**config.mk**
```make
export PLATFORM = asap7
export DESIGN_NAME = mem_arbiter
export DESIGN_NICKNAME = d
export VERILOG_FILES = /design/src/rtl/mem_arbiter.sv
export SDC_FILE = /design/constraint.sdc
export NUM_CORES = 1
export LEC_CHECK = 0
export ABC_AREA = 1
export BUFFER_PORTS_ARGS = -buffer_cell BUFx3_ASAP7_75t_R
export CAP_MARGIN = 20
export CORE_MARGIN = 1
export CORE_UTILIZATION = 51
export CORNER = WC
export CTS_CLUSTER_DIAMETER = 5
export DETAILED_ROUTE_END_ITERATION = 7
export GPL_TIMING_DRIVEN = 0
export PLACE_DENSITY_LB_ADDON = 0.3
export SLEW_MARGIN = 30
export SYNTH_ARGS = -nofsm -noshare
export SYNTH_HDL_FRONTEND = slang
export SYNTH_SLANG_ARGS = --single-unit
```
**constraint.sdc**
```tcl
# times in ps, capacitances in fF
create_clock -name CLK -period 510 [get_ports CLK]
set_input_delay 51 -clock CLK [delete_from_list [all_inputs] [get_ports CLK]]
set_output_delay 51 -clock CLK [all_outputs]
set_load 10 [all_outputs]
```
**src/rtl/mem_arbiter.sv**
```systemverilog
// rtl/mem_arbiter.sv - two-master round-robin arbiter in front of a single-port data memory
module mem_arbiter #(
    parameter int AW = 8,
    parameter int DW = 32
) (
    input  logic          CLK,
    input  logic          Resetn,
    input  logic          m0_req,
    input  logic          m1_req,
    input  logic          m0_we,
    input  logic          m1_we,
    input  logic [31:0]   m0_addr,
    input  logic [31:0]   m1_addr,
    input  logic [DW-1:0] m0_wdata,
    input  logic [DW-1:0] m1_wdata,
    output logic          m0_gnt,
    output logic          m1_gnt,
    output logic          m0_done,
    output logic          m1_done,
    output logic          m0_err,
    output logic          m1_err,
    output logic [DW-1:0] rdata,
    output logic [31:0]   mem_RA,
    output logic [31:0]   mem_WA,
    output logic [DW-1:0] mem_Di,
    output logic          mem_MemWr,
    input  logic [DW-1:0] mem_Do,
    output logic [15:0]   conflicts
);

    typedef enum logic [1:0] {
        ST_IDLE  = 2'd0,
        ST_SERVE = 2'd1,
        ST_RESP  = 2'd2
    } state_t;

    state_t        state_q, state_d;
    logic          owner_q, owner_d;
    logic          last_q, last_d;
    logic          we_q, we_d;
    logic [31:0]   addr_q, addr_d;
    logic [DW-1:0] wdata_q, wdata_d;
    logic [DW-1:0] rdata_q, rdata_d;
    logic [15:0]   conflicts_q, conflicts_d;

    logic in_range;
    logic serve;
    logic resp;
    logic both_req;
    logic winner;

    assign in_range = (addr_q[31:AW] == '0);
    assign serve    = (state_q == ST_SERVE);
    assign resp     = (state_q == ST_RESP);
    assign both_req = m0_req & m1_req;

    always_comb begin
        state_d     = state_q;
        owner_d     = owner_q;
        last_d      = last_q;
        we_d        = we_q;
        addr_d      = addr_q;
        wdata_d     = wdata_q;
        rdata_d     = rdata_q;
        conflicts_d = conflicts_q;
        winner      = 1'b0;

        case (state_q)
            ST_IDLE: begin
                // With contention the master that did not win last time goes next.
                winner = both_req ? ~last_q : m1_req;
                if (m0_req || m1_req) begin
                    owner_d = winner;
                    last_d  = winner;
                    we_d    = winner ? m1_we    : m0_we;
                    addr_d  = winner ? m1_addr  : m0_addr;
                    wdata_d = winner ? m1_wdata : m0_wdata;
                    state_d = ST_SERVE;
                end
                if (both_req && (conflicts_q != 16'hFFFF)) begin
                    conflicts_d = conflicts_q + 16'd1;
                end
            end
            ST_SERVE: begin
                state_d = ST_RESP;
                if (!in_range) begin
                    rdata_d = '0;
                end else if (!we_q) begin
                    rdata_d = mem_Do;
                end
            end
            ST_RESP: begin
                state_d = ST_IDLE;
            end
            default: begin
                state_d = ST_IDLE;
            end
        endcase
    end

    always_ff @(posedge CLK or negedge Resetn) begin
        if (!Resetn) begin
            state_q     <= ST_IDLE;
            owner_q     <= 1'b0;
            last_q      <= 1'b1;
            we_q        <= 1'b0;
            addr_q      <= '0;
            wdata_q     <= '0;
            rdata_q     <= '0;
            conflicts_q <= '0;
        end else begin
            state_q     <= state_d;
            owner_q     <= owner_d;
            last_q      <= last_d;
            we_q        <= we_d;
            addr_q      <= addr_d;
            wdata_q     <= wdata_d;
            rdata_q     <= rdata_d;
            conflicts_q <= conflicts_d;
        end
    end

    // Write enable is decoded from state so an async reset kills it before the memory's negedge.
    assign mem_MemWr = serve & we_q & in_range;
    assign mem_RA    = addr_q;
    assign mem_WA    = addr_q;
    assign mem_Di    = wdata_q;

    assign m0_gnt  = serve & ~owner_q;
    assign m1_gnt  = serve &  owner_q;
    assign m0_done = resp  & ~owner_q;
    assign m1_done = resp  &  owner_q;
    assign m0_err  = resp  & ~owner_q & ~in_range;
    assign m1_err  = resp  &  owner_q & ~in_range;

    assign rdata     = rdata_q;
    assign conflicts = conflicts_q;

endmodule

```
==> results of run 1 <==
## final cells by class
type	count	area [um2]	area share, %
Timing Repair Buffer	491	41.3	26.0
Buffer	73	5.90	3.73
Tap cell	104	3.03	1.91
Inverter	127	5.70	3.60
Tie cell	117	5.12	3.23
Multi-Input combinational cell	432	47.7	30.1
Clock inverter	4	0.350	0.221
Clock buffer	28	5.03	3.17
Sequential cell	117	44.4	28.0
## state kept, by name (all words and copies together), names as in the netlist
register   flops
we_q           1
mem_Di        32
owner_q        1
last_q         1
conflicts     16
mem_RA        32
state_q        2
rdata         32
## kinds of logic after synthesis
| logic type | Yosys count |
|---|---|
| simple gates | 275 |
| buf+inv | 200 |
| compound gates | 147 |
| flops | 117 |
| xor+xnor | 10 |
| other cells | 1 |
## final timing paths
kind / depth (start not counted) / endpoint
min reg2reg: 1 / conflicts[10]
max: 7 / m0_err
min: 4 / conflicts[14]
min in group CLK: 5 / rdata[0]
max reg2reg: 7 / mem_Di[9]
max in group asynchronous: 4 / rdata[12]
## cells in the final DEF (no fill, tap or decap), drive strengths merged
cell       count
NOR2          19
OAI21          3
XOR2          10
AND3          38
DFFASRHQN    117
BUF          592
INV          131
AND2          69
AO21          71
TIEHI        117
NAND3          4
OR4            1
OR3            2
NAND2        140
AOI21          7
OA22          66
AND4           1
NOR3           1
## power by group
group | internal [mW] | leakage [nW] | switching, mW
Clock | 0.159 | 107 | 0.0871
Combinational | 0.411 | 1490 | 0.662
Sequential | 0.289 | 271 | 0.0419
Total | 0.858 | 1870 | 0.791
## timing repair
action | in CTS | in global routing
pin swaps | 1 | 3
setup buffers | 3 | 5
hold buffers | 165 | 0
gates cloned | 0 | 0
hold endpoints to repair | 214 | 0
endpoints found under the setup margin | 2 | 2
gates resized for setup | 0 | 2
## worst min-delay path, cell delays in order
cell	delay, ps
BUFx2	19
BUFx2	23
BUFx8	32
BUFx24	37
## metal layers
layer  up-vias  GRT usage, %  routed length [um]
M7           -             0                   0
M6           0             0                   0
M5           0          5.07                 171
M4         182          6.37                 411
M3         708          26.8                1360
M2        4699          26.1                 869
M1        3455             -                   -
## stage by stage
stage	util [%]	power, mW	instances	setup TNS, ps	hold WS, ps
detailed placement	70.4	1.30	1288	0	61.0
global route	79.5	1.70	1493	-6.74	2.31
CTS	79.3	1.64	1488	0	4.42
global placement	70.0	1.30	1286	0	92.7
floorplan	-	1.08	866	0	8.16
finish	79.5	1.65	1493	0	6.47
==> results.cfg, run 1 <==
[run_status]
outcome = finished, final reports clean

[worst_setup_path]
cp.required_ps = 459
worst_setup_path_start_kind = flop
path_buf_inv = 2
r2r_start = state_q[0]
path_delay_family = simple AND/OR/NAND/NOR gates
path_cells = NAND2x1, NOR2x1, NAND2x1, INVx2, NAND2x2, AND2x2, BUFx4f
path_max_fanout = 4
cp_slowest_stage_delay_ps = 99
worstPathArrival_ps = 442
rrSetupSlack_ps = 32
crit_path_start = mem_RA[11]
endpoint_kind = output port
critPathKind = flop to output port
cp_common_cell = NAND2x1
cpMaxStageDelayCell = DFFASRHQNx1

[pwr]
peakVddDrop_mv = 4.96
p_per_area_mw_per_mm2 = 10400
p_leak_nw = 1870

[sta]
fin_crit_ps = 493
finalMaxSlewViolations = 0
max_freq_mhz = 2030
maxSlewHeadroom_pct = 48.2
worstMarginPinSlew_ps = 166
finalSetupViolCount = 0
setup_ws_ps = 16.9
fin_crit_sh_pct = 96.7
fin_skew_ps = 7.83
hold_viol = 0

[clock_network]
h-tree-depth = 4
cts_buffer_depth = 2
path_clk_slew_ps = 21
cts_tree = done
cts_buffers = 17
clock_sinks = 117
root_buffer = BUFx4
insertion_delay_ps = 122

[synth]
seq_area_frac_synth_pct = 42.8
syn_avg_cell_area_um2 = 0.138
synth_simple_gate_area_share_pct = 28.1
ys.flop_type = DFFASRHQNx1
syn_area_um2 = 104
synth_seq_cells = 117
synth_compound_area_share_pct = 16.4
synth_common_cells = INVx1, DFFASRHQNx1, NAND2x2, AO21x1
yosysMostFrequentCell = INVx1
yosys.area.top_type = DFFASRHQNx1
synth_xor_area_share_pct = 1.56
yosysWarningCount = 1
synthAdderAreaFrac_pct = 0
synth_comb_area_leader = simple AND/OR/NAND/NOR gates
synth_area_leaders = DFFASRHQNx1, NAND2x2, OA22x2
yosysTopAreaCellShare_pct = 42.8
ys_types = 25
synth-async-reset-ratio_pct = 100
syn_inst = 750

[cells_and_area]
drive_above_1_share_pct = 59.6
synthToLayoutAreaGrowth_pct = 52.8
fin_area_um2 = 158
fin_nets = 1542
num-fill-cells = 880
antenna_cells = 0

[route]
drt-total-wl_um = 2820
drtIter0Drc = 126
viasPerCell = 6.06
firstDrtPassIters = 3
ant_nets = 0
dr_total_vias = 9044
drc = 0
wire_per_inst_um = 1.89

[place]
post-place-ws_ps = 67.6
port_buffers = 316
place_congestion = 0.574
placed_area_um2 = 140
dpl.hpwl_um = 2040

[grt]
overflow = 0
grt_start_max_net_pins = 51
grt_pass1_wl_um = 4420
grt_use_total_pct = 13.1
first_global_vias = 9001

[die]
coreArea_um2 = 199
die_h_um = 16.3
rows = 52
start_util_pct = 52.0
floorplan.die_area_um2 = 264
io_pins = 317
die_x_um = 16.3

[min_path]
hold_class = primary input to asynchronous set/reset pin

[job]
drv_cap = 0
(Power assumes the default switching activity.)
==> inputs of run 2 (changes only) <==
- PLACE_DENSITY: unset -> 0.85
- PLACE_DENSITY_LB_ADDON: 0.3 -> unset
==> run 2 against run 1 <==
Compared with the run above:
- clock power about the same
- die area stayed put
- flip-flop and latch count unchanged
- combinational power hardly changed
- maximum frequency decreased by 0.19%
- clock-buffer cell count fell by 4
- setup slack worse by 0.96 ps
- sequential power barely moved
- critical path type unchanged
- critical endpoint unchanged
==> results.cfg, run 2 (synthesized netlist as in run 1, its figures left out) <==
[die]
rows = 52
floorplan.die_area_um2 = 264
die_x_um = 16.3
io_pins = 317
start_util_pct = 52.0
coreArea_um2 = 199
die_h_um = 16.3

[route]
wire_per_inst_um = 1.95
firstDrtPassIters = 4
dr_total_vias = 8984
drt-total-wl_um = 2910
viasPerCell = 6.03
drtIter0Drc = 147
drc = 0
ant_nets = 0

[grt]
grtUsagem3_pct = 27.9
grt_use_m4_pct = 7.31
first_global_vias = 9080
grt_start_max_net_pins = 51
busiest_layer = M3
m2_usage_pct = 26.2
grt_use_total_pct = 13.5
overflow = 0
grt_pass1_wl_um = 4530

[clock_network]
h-tree-depth = 4
insertion_delay_ps = 123
clock_sinks = 117
path_clk_slew_ps = 24
cts_tree = done
root_buffer = BUFx4
cts_buffers = 17
cts_buffer_depth = 2

[worst_setup_path]
crit_path_start = mem_RA[21]
endpoint_kind = output port
worst_setup_path_start_kind = flop
path_max_fanout = 3
r2r_start = state_q[0]
worstPathArrival_ps = 443
critPathKind = flop to output port
cp.required_ps = 459

[sta]
rsz0062_at_grt = yes
tns_ps = 0
fin_crit_ps = 494
maxSlewHeadroom_pct = 53.7
max_freq_mhz = 2020
finalMaxSlewViolations = 0
finalHoldWorstSlack_ps = 5.87
fin_crit_sh_pct = 96.9
finalSetupViolCount = 0
worstMarginPinSlew_ps = 148
hold_viol = 0
fin_skew_ps = 9.63

[cells_and_area]
antenna_cells = 0
final_util_pct = 79.4
synthToLayoutAreaGrowth_pct = 52.5
final_common_cell = BUFx3
drive_above_1_share_pct = 59.6
instances_no_fill = 1491
fin_nets = 1540
final_cell_mix = BUFx3, BUFx2, INVx1

[place]
port_buffers = 316
dpl.hpwl_um = 2110
place_congestion = 0.573
placed_cells = 1288

[pwr]
peakVddDrop_mv = 4.75
p_per_area_mw_per_mm2 = 10400
p_leak_nw = 1870

[min_path]
hold_class = primary input to asynchronous set/reset pin

[job]
drv_cap = 0

[run_status]
outcome = finished, final reports clean
-- run 2: worst paths after layout --
kind,end,slack [ps],depth (start not counted)
max,m0_err,16,7
min,rdata[0],6,4
max reg2reg,mem_Di[19],33,7
min reg2reg,conflicts[10],93,1
max in group asynchronous,last_q,433,4
min in group CLK,rdata[31],11,5
-- run 2: cell type report --
cell class              count  area (um2)
repair buffers            489        41.1
inverters                 127        5.70
tie cells                 117        5.12
plain buffers              73        5.90
flip-flops and latches    117        44.4
multi-input cells         432        47.7
fillers                   836        41.2
clock inverters             8       0.744
clock buffers              24        4.51
well taps                 104        3.03
-- run 2: critical path: stages (launching register included) --
cell	delay [ps]
DFFASRHQNx1	110
NAND2x2	29
NOR2x2	24
NAND2x2	30
NOR2x2	28
NAND2x2	25
AND2x2	36
BUFx6f	34
-- run 2: report_power, final --
part	total, mW	internal (mW)	switching, mW
logic	1.07	0.410	0.663
registers	0.331	0.288	0.0424
clock network	0.243	0.148	0.0951
-- run 2: metrics by stage --
step / cell area, um2 / setup WS, ps / power [mW]
6_report: 158 / 16.0 / 1.65
5_1_grt: 158 / -1.14 / 1.69
4_1_cts: 158 / 9.11 / 1.64
3_5_place_dp: 140 / 66.6 / 1.30
3_3_place_gp: 139 / 70.2 / 1.30
2_1_floorplan: 109 / 88.9 / 1.08
-- run 2: layer usage --
layer	up-vias	wire length [um]
M7	-	0
M6	0	0
M5	0	188
M4	179	442
M3	710	1420
M2	4644	856
M1	3451	-
-- run 2: timing repair --
item                                    CTS  global route
hold buffers                            165             0
endpoints found under the setup margin    2             2
pin swaps                                 1             4
setup buffers                             5             1
hold endpoints to repair                141             0
==> inputs of run 3 (changes only) <==
- BUFFER_PORTS_ARGS: -buffer_cell BUFx3_ASAP7_75t_R -> unset
- CORE_UTILIZATION: 51 -> 58
- DONT_BUFFER_PORTS: unset -> 1
- PLACE_DENSITY: 0.85 -> 0.81
- clock period: 510 -> 410 ps (I/O delays scaled with it)
==> run 3 against run 2 <==
Compared with the run above:
- the flow now finishes with violations (setup timing)
- setup slack got worse by 77 ps
- clock power rose by 23%
- non-clock buffer count decreased by 110
- via count increased by 3.1%
- critical path type unchanged
- total power rose by 19%
- first-iteration DRC count increased by 58%
- design area is 5.0% lower
- global-route usage up 0.38 points
- flip-flop and latch count unchanged
- final cell count shrank 7.8%
- wire length is 12% higher
==> results.cfg, run 3 (synthesized netlist as in run 1, its figures left out) <==
[sta]
max_freq_mhz = 2130
fin_crit_ps = 471
finalMaxSlewViolations = 0
rsz0062_at_grt = yes
worstMarginPinSlew_ps = 204
fin_crit_sh_pct = 115
tns_ps = -1316
fin_skew_ps = 8.95
hold_viol = 0
finalSetupViolCount = 40
setup_ws_ps = -60.5
maxSlewHeadroom_pct = 36.3

[place]
dpl.hpwl_um = 1760
port_buffers = 0
place_congestion = 0.581
placed_area_um2 = 112

[route]
firstDrtPassIters = 4
m2_length_um = 844
drtIter0Drc = 232
drt-total-wl_um = 3270
drc = 0
dr_total_vias = 9261
wl_m4_um = 561
wire_per_inst_um = 2.38
ant_nets = 0
viasPerCell = 6.74
dr_wl_m3_um = 1650

[clock_network]
clock_sinks = 117
cts_buffer_depth = 2
path_clk_slew_ps = 22
root_buffer = BUFx4
h-tree-depth = 4
cts_buffers = 17
insertion_delay_ps = 122
cts_tree = done

[worst_setup_path]
worst_setup_path_start_kind = flop
r2r_start = mem_RA[21]
critPathKind = flop to output port
reg2reg_depth = 12
rrSetupSlack_ps = -48
cp.required_ps = 369
worstPathArrival_ps = 430
endpoint_kind = output port
path_max_fanout = 3
rr_endpoint = rdata[17]

[die]
io_pins = 317
start_util_pct = 58.8
die_x_um = 15.4
die_h_um = 15.4
coreArea_um2 = 176
floorplan.die_area_um2 = 236
rows = 49

[job]
drv_cap = 0

[cells_and_area]
fin_area_um2 = 150
synthToLayoutAreaGrowth_pct = 44.9
drive_above_1_share_pct = 59.3
final_cell_mix = BUFx2, DFFASRHQNx1, TIEHIx1
antenna_cells = 0
final_common_cell = BUFx2
fin_nets = 1430
num-fill-cells = 534

[pwr]
p_clk_share_pct = 15.2
power.share.sequential_pct = 21.3
p_leak_nw = 1670
power_switching_mw = 1.01
power_mw = 1.96
p_comb_share_pct = 63.5
peakVddDrop_mv = 4.92
p_per_area_mw_per_mm2 = 13000
p_int_mw = 0.952
switching_share_pct = 51.3

[run_status]
violations = setup timing
outcome = finished, violations left

[grt]
grt_use_total_pct = 13.9
grt_pass1_wl_um = 4110
overflow = 0
first_global_vias = 8159
grt_start_max_net_pins = 113

[min_path]
hold_class = primary input to flop
min_to = rdata[31]
min_from = mem_Do[31]
whs_path_depth = 5
## run 3: cell types whose count changed in the layout (fill, tap and decap cells not counted), sizes merged
cell and delta:
BUF -111, INV +1
## run 3: cell type report
cell class	instances	area, um2	area share (%)
Tie cell	117	5.12	3.40
Multi-Input combinational cell	432	48.6	32.3
Sequential cell	117	44.4	29.5
Clock buffer	23	4.40	2.93
Buffer	72	8.19	5.45
Inverter	127	6.68	4.44
Timing Repair Buffer	380	29.4	19.6
Clock inverter	9	0.787	0.524
Tap cell	98	2.86	1.90
## run 3: what timing repair did
item	4_1_cts	5_1_grt
pin swaps	12	12
hold endpoints to repair	216	91
endpoints found under the setup margin	125	111
cloned	2	1
hold buffers	207	127
setup buffers	31	10
## run 3: layer usage
metal  part of all wire [%]  global-route usage [%]
M2                       26                    26.6
M3                       50                    28.8
M4                       17                    7.63
M5                      6.6                    5.19
M6                        0                       0
M7                        0                       0
## run 3: how the worst max path moves through the flow
stage,startpoint,endpoint,slack (ps),cells after the start
after global placement,state_q[0],mem_Di[10],-38,6
after global routing,mem_RA[21],m1_err,-72,6
after floorplan,conflicts[14],conflicts[2],0.3,7
after CTS,mem_RA[15],m0_err,-53,6
final,mem_RA[17],mem_WA[17],-61,2
after detailed placement,state_q[0],mem_Di[14],-37,6
## run 3: metrics by stage
stage	hold slack (ps)	std cells	setup WS (ps)	utilization [%]
global route	0.332	1375	-72.3	85.2
floorplan	-1.84	866	0.278	-
detailed placement	15.7	964	-36.5	63.4
finish	3.44	1375	-60.5	85.2
CTS	-25.0	1236	-52.9	78.2
global placement	15.5	964	-37.7	63.4
## run 3: power groups by stage
stage / sequential, mW / clock [mW] / combinational, mW
global route: 0.421 / 0.308 / 1.27
detailed placement: 0.416 / 0 / 0.990
floorplan: 0.411 / 0 / 0.929
global placement: 0.414 / 0 / 0.989
CTS: 0.412 / 0.298 / 1.15
finish: 0.418 / 0.298 / 1.24
## run 3: critical path, stage by stage (launching register included)
cell         delay (ps)
DFFASRHQNx1         111
INVx1               100
BUFx2                94
